### src/rtl/rps_pkg.sv
// Shared codes and judging rule for the stone/paper/scissors game blocks.
package rps_pkg;

   localparam logic [1:0] MV_STONE    = 2'b00;
   localparam logic [1:0] MV_PAPER    = 2'b01;
   localparam logic [1:0] MV_SCISSORS = 2'b10;
   localparam logic [1:0] MV_INVALID  = 2'b11;

   localparam logic [1:0] RES_TIE     = 2'b00;
   localparam logic [1:0] RES_P1      = 2'b01;
   localparam logic [1:0] RES_P2      = 2'b10;
   localparam logic [1:0] RES_INVALID = 2'b11;

   typedef enum logic [1:0] {
      ST_IDLE       = 2'b00,
      ST_COLLECT    = 2'b01,
      ST_JUDGE      = 2'b10,
      ST_MATCH_OVER = 2'b11
   } state_t;

   function automatic logic [1:0] rps_judge_fn(input logic [1:0] m1, input logic [1:0] m2);
      logic p1_beats;
      p1_beats = (m1 == MV_STONE    && m2 == MV_SCISSORS) ||
                 (m1 == MV_PAPER    && m2 == MV_STONE)    ||
                 (m1 == MV_SCISSORS && m2 == MV_PAPER);
      if (m1 == MV_INVALID || m2 == MV_INVALID) return RES_INVALID;
      else if (m1 == m2)                        return RES_TIE;
      else if (p1_beats)                        return RES_P1;
      else                                      return RES_P2;
   endfunction

endpackage

### src/rtl/rps_judge.sv
// Combinational single-round judge: two move codes in, round result out.
module rps_judge
   import rps_pkg::*;
(
   input  logic [1:0] p1_move,
   input  logic [1:0] p2_move,
   output logic [1:0] result
);

   assign result = rps_judge_fn(p1_move, p2_move);

endmodule

### src/rtl/rps_match_ctrl.sv
// Best-of-N stone/paper/scissors match controller: handshaked move entry,
// per-round judging, score keeping and a forfeit on move timeout.
module rps_match_ctrl
   import rps_pkg::*;
#(
   parameter int WIN_ROUNDS  = 2,
   parameter int SCORE_W     = 2,
   parameter int TIMEOUT_CYC = 255,
   parameter int TO_W        = 8
)
(
   input  logic               clk,
   input  logic               reset,
   input  logic               start,
   input  logic               abort,
   input  logic [1:0]         p1_move,
   input  logic               p1_valid,
   input  logic [1:0]         p2_move,
   input  logic               p2_valid,
   output logic [1:0]         round_result,
   output logic               round_done,
   output logic               round_to,
   output logic [SCORE_W-1:0] p1_score,
   output logic [SCORE_W-1:0] p2_score,
   output logic               match_done,
   output logic [1:0]         match_winner,
   output logic [1:0]         state_o
);

   generate
      if (WIN_ROUNDS < 1 || (2**SCORE_W) <= WIN_ROUNDS) begin : g_bad_score_w
         $error("rps_match_ctrl: SCORE_W too narrow for WIN_ROUNDS");
      end
      if (TIMEOUT_CYC < 0 || (2**TO_W) <= TIMEOUT_CYC) begin : g_bad_to_w
         $error("rps_match_ctrl: TO_W too narrow for TIMEOUT_CYC");
      end
   endgenerate

   state_t            state, next_state;
   logic              start_q, armed, start_edge;
   logic              p1_lat, p2_lat;
   logic [1:0]        p1_mv, p2_mv;
   logic              forfeit;
   logic [TO_W-1:0]   to_cnt;
   logic [1:0]        winner_q;
   logic [1:0]        judge_res, round_res_c;
   logic              p1_take, p2_take, both_have, timeout_hit;
   logic              p1_win, p2_win;

   rps_judge u_judge (
      .p1_move (p1_mv),
      .p2_move (p2_mv),
      .result  (judge_res)
   );

   // armed is low for the first cycle after reset so a start level held
   // through reset release is not mistaken for a rising edge.
   assign start_edge  = start & ~start_q & armed;
   assign p1_take     = (state == ST_COLLECT) && p1_valid && !p1_lat;
   assign p2_take     = (state == ST_COLLECT) && p2_valid && !p2_lat;
   assign both_have   = (p1_lat || p1_take) && (p2_lat || p2_take);
   assign timeout_hit = (TIMEOUT_CYC != 0) && (state == ST_COLLECT) && (p1_lat ^ p2_lat) &&
                        !both_have && (to_cnt == TO_W'(TIMEOUT_CYC - 1));

   // A forfeit awards the round to whoever moved, unless that move was invalid.
   always_comb begin
      round_res_c = judge_res;
      if (forfeit) begin
         if ((p1_lat ? p1_mv : p2_mv) == MV_INVALID) round_res_c = RES_INVALID;
         else                                        round_res_c = p1_lat ? RES_P1 : RES_P2;
      end
   end

   assign p1_win = (round_res_c == RES_P1);
   assign p2_win = (round_res_c == RES_P2);

   // NOTE: clocked state uses non-blocking (<=) so every register samples
   // pre-edge values; blocking here would create order-dependent races.
   always_ff @(posedge clk or posedge reset) begin
      if (reset) state <= ST_IDLE;
      else       state <= next_state;
   end

   // NOTE: every variable gets a default before the case so no path leaves
   // it unassigned, which would otherwise infer a latch.
   always_comb begin
      next_state = state;
      if (abort) begin
         next_state = ST_IDLE;
      end else begin
         case (state)
            ST_IDLE:       if (start_edge) next_state = ST_COLLECT;
            ST_COLLECT:    if (both_have || timeout_hit) next_state = ST_JUDGE;
            ST_JUDGE: begin
               if ((p1_win && p1_score == SCORE_W'(WIN_ROUNDS - 1)) ||
                   (p2_win && p2_score == SCORE_W'(WIN_ROUNDS - 1)))
                  next_state = ST_MATCH_OVER;
               else
                  next_state = ST_COLLECT;
            end
            ST_MATCH_OVER: if (start_edge) next_state = ST_COLLECT;
            default:       next_state = ST_IDLE;
         endcase
      end
   end

   always_comb begin
      state_o      = state;
      match_done   = (state == ST_MATCH_OVER);
      match_winner = match_done ? winner_q : 2'b00;
   end

   always_ff @(posedge clk or posedge reset) begin
      if (reset) begin
         start_q      <= 1'b0;
         armed        <= 1'b0;
         p1_lat       <= 1'b0;
         p2_lat       <= 1'b0;
         p1_mv        <= MV_STONE;
         p2_mv        <= MV_STONE;
         forfeit      <= 1'b0;
         to_cnt       <= '0;
         p1_score     <= '0;
         p2_score     <= '0;
         round_result <= RES_TIE;
         round_to     <= 1'b0;
         round_done   <= 1'b0;
         winner_q     <= 2'b00;
      end else begin
         start_q    <= start;
         armed      <= 1'b1;
         round_done <= 1'b0;
         if (abort) begin
            p1_lat       <= 1'b0;
            p2_lat       <= 1'b0;
            p1_mv        <= MV_STONE;
            p2_mv        <= MV_STONE;
            forfeit      <= 1'b0;
            to_cnt       <= '0;
            p1_score     <= '0;
            p2_score     <= '0;
            round_result <= RES_TIE;
            round_to     <= 1'b0;
            winner_q     <= 2'b00;
         end else begin
            case (state)
               ST_IDLE: begin
                  if (start_edge) begin
                     p1_score     <= '0;
                     p2_score     <= '0;
                     round_result <= RES_TIE;
                     round_to     <= 1'b0;
                  end
               end
               ST_COLLECT: begin
                  if (p1_take) begin
                     p1_lat <= 1'b1;
                     p1_mv  <= p1_move;
                  end
                  if (p2_take) begin
                     p2_lat <= 1'b1;
                     p2_mv  <= p2_move;
                  end
                  to_cnt <= (p1_lat ^ p2_lat) ? to_cnt + TO_W'(1) : '0;
                  if (timeout_hit) forfeit <= 1'b1;
               end
               ST_JUDGE: begin
                  round_result <= round_res_c;
                  round_to     <= forfeit;
                  round_done   <= 1'b1;
                  if (p1_win) p1_score <= p1_score + SCORE_W'(1);
                  if (p2_win) p2_score <= p2_score + SCORE_W'(1);
                  winner_q     <= p1_win ? RES_P1 : (p2_win ? RES_P2 : 2'b00);
                  p1_lat       <= 1'b0;
                  p2_lat       <= 1'b0;
                  p1_mv        <= MV_STONE;
                  p2_mv        <= MV_STONE;
                  forfeit      <= 1'b0;
                  to_cnt       <= '0;
               end
               ST_MATCH_OVER: begin
                  if (start_edge) begin
                     p1_score <= '0;
                     p2_score <= '0;
                     winner_q <= 2'b00;
                  end
               end
               default: ;
            endcase
         end
      end
   end

endmodule
### config.mk
export PLATFORM = asap7
export DESIGN_NAME = rps_match_ctrl
export DESIGN_NICKNAME = d
export VERILOG_FILES = /design/src/rtl/rps_pkg.sv /design/src/rtl/rps_judge.sv /design/src/rtl/rps_match_ctrl.sv
export SDC_FILE = /design/constraint.sdc
export NUM_CORES = 1
export LEC_CHECK = 0
export BUFFER_PORTS_ARGS = -buffer_cell BUFx2_ASAP7_75t_R
export CAP_MARGIN = 40
export CORE_UTILIZATION = 31
export CORNER = TC
export DETAILED_ROUTE_END_ITERATION = 12
export HOLD_SLACK_MARGIN = 15.0
export PLACE_DENSITY = 0.61
export SYNTH_ARGS = -nofsm -noshare
export SYNTH_HDL_FRONTEND = slang
export SYNTH_SLANG_ARGS = --single-unit
### constraint.sdc
# times in ps, capacitances in fF
create_clock -name clk -period 260 [get_ports clk]
set_clock_uncertainty 5 [all_clocks]
set_input_delay 26 -clock clk [delete_from_list [all_inputs] [get_ports clk]]
set_output_delay 26 -clock clk [all_outputs]
set_load 5 [all_outputs]
### After elaboration in Yosys (flattened, before gate mapping)

Index checks and enable logic that the tools add are counted.

* output and inout port bits: 13
* bits in registers: 29
* word-level logic and storage cells: 135
* input bits: 10

* eq/ne operators: 25
* reductions and logical operators: 39
* multiplexer cells: 49
* bitwise gates (word level): 4
* add/sub/neg operators: 3

Operator list (number)
* $mux 2: 25
* $pmux 2 s2: 6
* $ne 3x3->1 const B: 6
* $eq 2x2->1 const B: 8
* $mux 8: 2
* $pmux 8 s2: 1
* $logic_and 1x1->1: 13
* $eq 2x1->1 const B: 6
* $reduce_and 2->1: 6
* $reduce_bool 3->1: 4
* $mux 1: 10
* $add 8x1->8 const B: 1
* $eq 8x8->1 const B: 1
* $pmux 1 s2: 4
* $logic_or 1x1->1: 7
* $logic_not 2->1: 3
* $ne 3x2->1 const B: 2
* $pmux 2 s3: 1
* $reduce_and 3->1: 2
* $add 2x1->2 const B: 2
* $logic_not 1->1: 3
* $ne 3x1->1 const B: 1
* $and 1x1->1: 2
* $eq 2x2->1: 1
* other kinds (3): 3

### Longest topological paths before layout

Gate-level depths: netlist of run 1.

* depth in word-level cells: 14
* gate-level depth with buffers: 7
* gate-level depth less buffers: 6

### By module

A second synthesis of run 1 with hierarchy kept.

* cell total of the unflattened synthesis: 178
* area, all modules: 24.699 µm²

Modules (own cells, without submodules)
* rps_match_ctrl: area each 23.561 µm², cells an instance 164, times used 1, sequential area each 10.993 µm²
* rps_judge: area each 1.137 µm², cells an instance 14, times used 1, sequential area each 0.000 µm²

### Worst setup path before layout of run 1

Ideal clock, no wire load.

* path type: register to register
* start point: reg to_cnt[4]
* end point: reg state[1] (netlist: state_o[1])
* cell stages (with the launch flop): 7
* library setup time: 21.6 ps
* data arrival time: 253.0 ps
* period minus slack after synthesis: 279.6 ps
* data required time: 233.4 ps
* path buffers: 0
* path slack: -19.6 ps
* cells stage by stage: DFFASRHQNx1 OR3x1 OR4x1 OR4x1 OA21x2 OA21x2 AOI21x1

* longest elaborated chain between the ends: 5

Ends and longest elaborated chain
* start: declaration: line rps_match_ctrl.sv:44 `logic [TO_W-1:0] to_cnt;`
* start signal: assignment: line rps_match_ctrl.sv:164 `to_cnt <= (p1_lat ^ p2_lat) ? to_cnt + TO_W'(1) : '0;`
* $eq 8x8->1: line rps_match_ctrl.sv:63 `!both_have && (to_cnt == TO_W'(TIMEOUT_CYC - 1));`
* $logic_and 1x1->1: line rps_match_ctrl.sv:63
* $logic_or 1x1->1: line rps_match_ctrl.sv:93 `ST_COLLECT: if (both_have || timeout_hit) next_state = ST_JUDGE;`
* $ne 3x2->1 (no source line)
* $reduce_and 2->1 (no source line)
* end signal: assignment: line rps_match_ctrl.sv:81 `else state <= next_state;`
* end: declaration: line rps_match_ctrl.sv:39 `state_t state, next_state;`

No other way between the ends.
A chain may end at the register's enable or synchronous reset.

### Worst setup path in the final report of run 1

* start point: reg p2_mv[0]
* end point: reg p2_score[0]

* longest elaborated chain between the ends: 11
* elaborated cells on any way between the ends: 21
* those cells by class: eq/ne: 7; mux: 6; reduce/logical: 8

Ends and longest elaborated chain
* start: declaration: line rps_match_ctrl.sv:42 `logic [1:0] p1_mv, p2_mv;`
* start signal: assignment: line rps_match_ctrl.sv:162 `p2_mv <= p2_move;`
* $eq 2x2->1 / $logic_not 2->1 (equally long branches): line rps_pkg.sv:23, rps_pkg.sv:24
* $logic_and 1x1->1 (on tied branches): line rps_pkg.sv:23, rps_pkg.sv:24
* $logic_or 1x1->1: line rps_pkg.sv:23 `p1_beats = (m1 == MV_STONE && m2 == MV_SCISSORS) ||`
* $logic_or 1x1->1: line rps_pkg.sv:24 `(m1 == MV_PAPER && m2 == MV_STONE) ||`
* $mux 2: line rps_pkg.sv:28 `else if (p1_beats) return RES_P1;`
* $mux 2: line rps_pkg.sv:27 `else if (m1 == m2) return RES_TIE;`
* $mux 2: line rps_pkg.sv:26 `if (m1 == MV_INVALID || m2 == MV_INVALID) return RES_INVALID;`
* $mux 2 (*): line rps_match_ctrl.sv:68 `if (forfeit) begin`
* $eq 2x2->1 (*): line rps_match_ctrl.sv:75 `assign p2_win = (round_res_c == RES_P2);`
* $ne 3x3->1 (no source line) (*)
* $reduce_and 3->1 (no source line) (*)
* end signal: assignment: line rps_match_ctrl.sv:172 `if (p2_win) p2_score <= p2_score + SCORE_W'(1);`
* end: declaration: line rps_match_ctrl.sv:24 `output logic [SCORE_W-1:0] p2_score,`

Every way passes the cells marked *; elsewhere a longest branch is shown, timed or not.

==> reports/summary.txt, run 1 <==
VDD IR max - 1970 uV
Placed Area - 31.0 um2
min-delay worst type - input pin to asynchronous set/reset pin
Port Buf Inserts - 22
P_leak - 0.0288 uW
vias in the first global route - 1804
Slew headroom - 71.4%
Maximum Capacitance Violations - 0
die area - 119 um2
setup tns final - -59.5 ps
Root Driver - BUFx2
Clock power frac - 37.8%
Worst Max-Slew Pin Slew - 91.5 ps
Worst Setup Slack, final - -10.4 ps
critical path data required time - 288 ps
RSZ-0062 raised after global routing - yes
gr ovfl total - 0
reg-to-reg endpoint - p2_score[0]
proportion of layout cells with a drive suffix above 1 - 40.0%
Worst Path Max Fanout - 6
GRT Overall Usage - 5.20%
Num CTS Buffers - 5
Yosys Warn Count - 1
crit path cell chain - BUFx3, AOI21x1, AO21x1, AOI221x1, AND2x2, OA211x2, AOI21x1
multi-input logic area - 11.7 um2
Seq pwr share - 33.5%
WL/cell - 1.41 um
internal power - 186 uW
M2 wire length - 192 um
top_reg_cell synth - DFFASRHQNx1
endpoints failing setup - 7
Cell Area, Synth - 24.6 um2
total power - 284 uW
synth unique cells - 33
htree depth - 2
critical path's slowest cell - DFFASRHQNx1
Post-synth top cells - DFFASRHQNx1 (29), INVx1 (20), AO21x1 (15)
number of fill cells - 408
Vias/cell - 5.61
routed wl M3 - 232 um
Cells after Synth - 174
Top cell by count, worst path - AOI21x1
Die X - 10.9 um
CTS tree - built
Seq cells post-synth - 29
Remaining DRCs - 0
area of the core region - 76.5 um2
Max Slew Vio Count - 0
DRT Pass-1 Iters - 3
Reg clk slew, reported paths - 28 ps
Final Hold Violating Endpoints - 0
Routability Congestion - 0.509
Crit Path Category - flip-flop to flip-flop
antenna-violating nets left - 0
area delta synth->final - 36.3%
Max Clock Freq - 3.70 GHz
DPL Wire Length - 364 um
DR iter-0 viols - 52
Worst R2R Start - p2_mv[0]
post-synthesis sequential area ratio - 44.7%
sw frac - 34.3%
critical path startpoint category - flip-flop
Worst setup EP type - flip-flop
DR vias - 1875
Max clock buf depth - 2
post-synth top area cell - DFFASRHQNx1
syn_area_per_cell - 0.141 um2
Antenna diodes - 0
Final period util - 104%
outcome - finished, violations left
Worst Reg2Reg Path Length in Cells - 7
FP Rows - 32
net switching power - 97.2 uW
most frequent cell after synthesis - DFFASRHQNx1
post-route cell area - 33.5 um2
Detailed Route WL - 471 um
NumNets Final - 279
CTS sink cnt - 29
Starting Density - 32.1%
Final min period - 270 ps
top cell type's share of synthesized area - 44.7%
CP max stage delay - 68 ps
Die Y-Extent - 10.9 um
failing checks - setup timing
combinational power share - 28.7%
R2R Setup Slk - -10 ps
largest net degree at the start of global routing - 30
Worst EP arrival - 299 ps
first-pass GRT wire length - 810 um
Reg area - 11.0 um2
Async S/R FF share, synth - 100%
Clk Latency, worst-skew pair - 50 ps
I/O pin count - 23
M4 routed WL - 30 um
Area contributors post-synth - DFFASRHQNx1 (45%), AO21x1 (5.3%), AND3x1 (4.6%)
pwr/cell area - 8470 nW/um2
## cells by family after synthesis
kind of cell	synth area share [%]
simple gates	23.3
compound gates	20.9
buf+inv	7.48
flops	44.7
xor+xnor	3.32
other cells	0.178
## metrics by stage
step | utilization (%) | hold slack [ps] | worst slack, ps | instances
CTS | 43.4 | 16.3 | -12.1 | 332
finish | 43.8 | 16.5 | -10.4 | 334
global placement | 40.5 | 28.1 | -13.3 | 309
detailed placement | 40.5 | 28.4 | -16.9 | 309
global route | 43.8 | 15.6 | -21.1 | 334
floorplan | - | 10.6 | -12.1 | 203
## power by group through the flow
stage / registers [uW] / clock network, uW / logic [uW]
2_1_floorplan: 96.5 / 0 / 56.4
3_3_place_gp: 97.8 / 0 / 74.4
3_5_place_dp: 97.8 / 0 / 74.8
4_1_cts: 94.9 / 109 / 79.2
5_1_grt: 95.6 / 112 / 85.9
6_report: 95.0 / 107 / 81.4
## sequential cells by signal (all words and copies together), names as in the netlist, 2 cells and up
register      count
state_o           2
to_cnt            8
winner_q          2
p1_score          2
p2_mv             2
round_result      2
p2_score          2
p1_mv             2
## cells in the final DEF (no fill, tap or decap), types with 4 or more instances in the layout
master and instances:
AND2x2 8, AND3x1 13, AND4x1 5, AO21x1 14, AOI21x1 5, BUFx2 37
BUFx3 30, BUFx6f 4, DFFASRHQNx1 29, INVx1 20, NAND2x1 7, NOR2x1 5
OA211x2 4, OA21x2 6, OAI21x1 7, OAI22x1 4, OR2x2 5, OR3x1 11
OR4x1 5, TIEHIx1 30
## repair_timing
action | in CTS | in global routing
setup endpoints to repair | 8 | 12
hold buffers | 10 | 0
setup buffers | 5 | 2
gates cloned | 0 | 0
gates resized for setup | 4 | 1
endpoints found under the hold margin | 36 | 0
pin swaps | 8 | 6
## area by class of cell
| class | count | area share (%) |
|---|---|---|
| inverter | 24 | 3.44 |
| multi-input combinational | 113 | 35.0 |
| tap | 64 | 5.57 |
| sequential | 29 | 32.8 |
| timing repair buffer | 66 | 16.5 |
| tie | 30 | 3.92 |
| clock buffer | 8 | 2.74 |
## how the worst max path moves through the flow
stage | to | start
CTS | p2_score[0] | p2_mv[0]
detailed placement | state_o[1] | p1_mv[0]
global placement | state_o[1] | p1_mv[0]
finish | p2_score[0] | p2_mv[0]
floorplan | p2_score[0] | p1_mv[1]
global route | p2_score[0] | p2_mv[0]
## routing by layer
layer,vias up,GRT usage [%],share of wire [%]
M1,756,-,-
M2,1034,11.4,41
M3,70,10.3,49
M4,15,1.64,6.4
M5,0,2.01,3.2
M6,0,0,0
M7,-,0,0
## critical path, delay by kind of cell, from the launching register on
kind / cells / cell delay, ps
compound gates: 5 / 115
buf+inv: 1 / 27
flops: 1 / 68
simple gates: 1 / 39
Power figures use the tool's default switching activity.
==> run 2, diff against run 1 <==
- CORE_MARGIN: default -> 1.5
- CTS_BUF_LIST: default -> BUFx8_ASAP7_75t_R
- clock period: 260 -> 230 ps (I/O delays scaled with it)
==> reports/summary.txt, run 2 (same netlist as run 1, synthesis figures left out) <==
Worst Path Max Fanout - 6
Worst R2R Start - p1_mv[1]
reg-to-reg endpoint - p2_score[0]
CTS tree - built
Final min period - 267 ps
Slew headroom - 70.8%
NumNets Final - 297
Hold Path Cell Cnt - 4
CP endpoint - p2_score[0]
routed wl M3 - 263 um
Worst EP arrival - 291 ps
DR vias - 1999
pwr/cell area - 10200 nW/um2
endpoints failing setup - 28
crit path cell chain - BUFx3, AOI21x1, AO21x1, AOI221x1, AND2x2, OA211x2, AOI21x1
final hold slack - 21.1 ps
vias in the first global route - 1901
Placed Cells - 322
Remaining DRCs - 0
total power - 377 uW
Worst Reg2Reg Path Length in Cells - 7
Die X - 11.9 um
M2 wire length - 204 um
Detailed Route WL - 519 um
Layout Cells excl Fill - 352
WL/cell - 1.47 um
die area - 142 um2
final core utilization - 48.2%
Worst Setup SP - p1_mv[1]
Maximum Capacitance Violations - 0
most frequent cells in the layout - BUFx3 (44), TIEHIx1 (30), DFFASRHQNx1 (29)
proportion of layout cells with a drive suffix above 1 - 47.2%
Antenna diodes - 0
VDD IR max - 3600 uV
DPL Wire Length - 383 um
M4 routed WL - 37 um
most common cell after layout, fill and taps aside - BUFx3
CP max stage delay - 67 ps
Worst setup EP type - flip-flop
Largest register FFs - 8
critical path's slowest cell - DFFASRHQNx1
Worst Max-Slew Pin Slew - 93.4 ps
FP Rows - 32
gr ovfl total - 0
Starting Density - 32.1%
area of the core region - 76.5 um2
Worst Setup Slack, final - -37.3 ps
outcome - finished, violations left
Num CTS Buffers - 5
P_leak - 0.0357 uW
I/O pin count - 23
failing checks - setup timing
Vias/cell - 5.68
first-pass GRT wire length - 832 um
DR iter-0 viols - 52
area delta synth->final - 50.2%
largest reg by FF count - to_cnt
Port Buf Inserts - 22
Max clock buf depth - 2
critical path data required time - 253 ps
Max Clock Freq - 3.74 GHz
Root Driver - BUFx8
R2R Setup Slk - -37 ps
Clk Latency, worst-skew pair - 46 ps
critical path startpoint category - flip-flop
Crit Path Category - flip-flop to flip-flop
DRT Pass-1 Iters - 2
GRT Overall Usage - 4.57%
Final Hold Violating Endpoints - 0
DP Worst Slack - -49.3 ps
Routability Congestion - 0.521
CTS sink cnt - 29
largest net degree at the start of global routing - 30
Top cell by count, worst path - AOI21x1
RSZ-0062 raised after global routing - yes
Die Y-Extent - 11.9 um
Max Slew Vio Count - 0
antenna-violating nets left - 0
min-delay worst type - input pin to flip-flop
htree depth - 2
Reg clk slew, reported paths - 14 ps
Final period util - 116%
[run 2: cell count changes in the layout (fill, tap and decap cells not counted), moves of 3 or more]
cell / delta
NAND2x1: -5
AND2x2: -3
NAND2x2: +5
AND2x4: +3
BUFx2: -11
BUFx3: +14
BUFx8: +5
BUFx6f: +10
[run 2: repair_timing]
item,4_1_cts,5_1_grt
pin swaps,16,11
hold buffers,9,0
setup buffers,10,4
endpoints found under the setup margin,26,30
gates resized for setup,35,12
endpoints found under the hold margin,35,0
[run 2: worst min-delay path by stage]
| stage | slack [ps] | to | from |
|---|---|---|---|
| after floorplan | 8 | start_q | start |
| after global placement | 25 | start_q | start |
| after detailed placement | 25 | start_q | start |
| after CTS | 21 | state_o[1] | abort |
| after global routing | 23 | state_o[1] | abort |
| final | 21 | state_o[1] | abort |
[run 2: critical path: cells and delay by family, from the launching register on]
kind            cells  cell delay (ps)
compound gates      5              113
flops               1               67
buf+inv             1               26
simple gates        1               37
[run 2: routing by layer]
metal | share of wire [%] | vias up | GRT usage, %
M2 | 39 | 1120 | 10.0
M5 | 2.7 | 0 | 1.36
M7 | 0 | - | 0
M6 | 0 | 0 | 0
M4 | 7.1 | 11 | 1.41
M3 | 51 | 76 | 9.36
M1 | - | 792 | -
[run 2: final cells by class]
| cell class | instances | area (um2) |
|---|---|---|
| fill | 406 | 39.6 |
| timing repair buffer | 84 | 7.79 |
| tap | 64 | 1.87 |
| tie | 30 | 1.31 |
| multi-input combinational | 113 | 12.4 |
| clock buffer | 7 | 1.22 |
| clock inverter | 1 | 0.0583 |
| sequential | 29 | 11.0 |
| inverter | 24 | 1.21 |
[run 2: stage by stage]
stage               setup TNS, ps  cell area, um2
finish                       -534            36.9
CTS                          -485            36.3
global route                 -700            36.9
global placement             -521            32.2
detailed placement           -567            32.2
floorplan                    -396            25.9
[run 2: report_power, final]
part / switching, uW / internal, uW
Sequential: 7.32 / 101
Clock: 54.7 / 104
Combinational: 56.4 / 53.9
Total: 118 / 258
==> run 3, diff against run 2 <==
- GPL_TIMING_DRIVEN: default -> 0
==> reports/summary.txt, run 3 (same netlist as run 1, synthesis figures left out) <==
outcome - finished, violations left
failing checks - setup timing
pwr/cell area - 10000 nW/um2
Remaining DRCs - 0
Max clock buf depth - 2
Die X - 11.9 um
htree depth - 2
sw frac - 32.1%
largest reg by FF count - to_cnt
FP Rows - 32
internal power - 239 uW
most frequent cells in the layout - TIEHIx1 (30), BUFx2 (29), DFFASRHQNx1 (29)
Clk Latency, worst-skew pair - 46 ps
net switching power - 113 uW
reg-to-reg endpoint - to_cnt[6]
Worst EP arrival - 297 ps
Worst Max-Slew Pin Slew - 138 ps
DP Worst Slack - -57.9 ps
Final period util - 119%
CTS sink cnt - 29
die area - 142 um2
DPL Wire Length - 351 um
endpoints failing setup - 27
Worst Path Max Fanout - 2
Antenna diodes - 0
NumNets Final - 277
Final min period - 273 ps
combinational power share - 29.5%
Slew headroom - 57.0%
gr ovfl total - 0
CP endpoint - to_cnt[6]
Routability Congestion - 0.495
proportion of layout cells with a drive suffix above 1 - 42.7%
Placed Cells - 289
post-route cell area - 35.1 um2
area of the core region - 76.5 um2
VDD IR max - 2810 uV
Worst Reg2Reg Path Length in Cells - 6
Final Hold Violating Endpoints - 0
antenna-violating nets left - 0
Num CTS Buffers - 5
largest net degree at the start of global routing - 30
Worst Setup Slack, final - -43.5 ps
critical path startpoint category - flip-flop
Max Slew Vio Count - 0
Root Driver - BUFx8
P_leak - 0.0325 uW
I/O pin count - 23
Clock power frac - 39.8%
Largest register FFs - 8
Detailed Route WL - 510 um
CTS tree - built
RSZ-0062 raised after global routing - yes
most common cell after layout, fill and taps aside - TIEHIx1
Vias/cell - 5.69
critical path data required time - 253 ps
min-delay worst type - input pin to asynchronous set/reset pin
Crit Path Category - flip-flop to flip-flop
Max Clock Freq - 3.66 GHz
DR iter-0 viols - 33
DRT Pass-1 Iters - 3
Seq pwr share - 30.7%
Port Buf Inserts - 22
first-pass GRT wire length - 827 um
DR vias - 1883
Worst R2R Start - state_o[0]
R2R Setup Slk - -43 ps
Layout Cells excl Fill - 331
area delta synth->final - 42.9%
Reg clk slew, reported paths - 13 ps
Die Y-Extent - 11.9 um
Starting Density - 32.1%
Placed Area - 29.3 um2
vias in the first global route - 1827
final core utilization - 45.9%
WL/cell - 1.54 um
Worst Setup SP - state_o[0]
Worst setup EP type - flip-flop
GRT Overall Usage - 4.61%
Maximum Capacitance Violations - 0
==> run 3: critical path, cell delays in order (launching register included) <==
cell and delay [ps]:
DFFASRHQNx1 70, XNOR2x1 29, AO21x2 29, OR4x2 44, OR3x1 35, NAND2x1 16, OA211x2 28
==> run 3: how the worst min path moves through the flow <==
stage                            to  slack (ps)  cells past startpoint
after global routing      to_cnt[2]          22                      3
after detailed placement    start_q          25                      1
after floorplan             start_q           8                      0
final                     to_cnt[2]          19                      3
after CTS                    p1_lat          21                      3
after global placement      start_q          25                      1
==> run 3: stage by stage <==
step / hold WS, ps / TNS (ps) / power, uW
2_1_floorplan: 7.62 / -396 / 173
3_3_place_gp: 25.2 / -580 / 188
3_5_place_dp: 25.3 / -617 / 189
4_1_cts: 21.0 / -528 / 350
5_1_grt: 21.8 / -717 / 365
6_report: 19.2 / -543 / 352
==> run 3: area by class of cell <==
type | instances | area, um2
well taps | 64 | 1.87
clock buffers | 6 | 1.05
tie cells | 30 | 1.31
flip-flops and latches | 29 | 11.0
inverters | 24 | 1.20
plain buffers | 7 | 0.889
repair buffers | 57 | 5.39
fillers | 420 | 41.4
clock inverters | 1 | 0.0437
multi-input cells | 113 | 12.4
==> run 3: repair_timing <==
action                     in CTS  in global routing
setup endpoints to repair      25                 29
gates resized for setup        35                  7
hold buffers                    9                  1
hold endpoints to repair        7                 14
setup buffers                  20                  3
pin swaps                      18                 16
cloned                          1                  0
==> run 3: power by group through the flow <==
stage | clock network, uW | registers (uW) | logic (uW)
6_report | 140 | 108 | 104
5_1_grt | 147 | 109 | 109
4_1_cts | 143 | 108 | 98.9
3_5_place_dp | 0 | 110 | 78.6
3_3_place_gp | 0 | 110 | 78.2
2_1_floorplan | 0 | 109 | 63.8
==> run 3: layer usage <==
layer | wire length [um] | track usage, % | vias up
M1 | - | - | 751
M2 | 205 | 10.1 | 1045
M3 | 253 | 9.03 | 74
M4 | 35 | 1.67 | 13
M5 | 16 | 1.66 | 0
M6 | 0 | 0 | 0
M7 | 0 | 0 | -
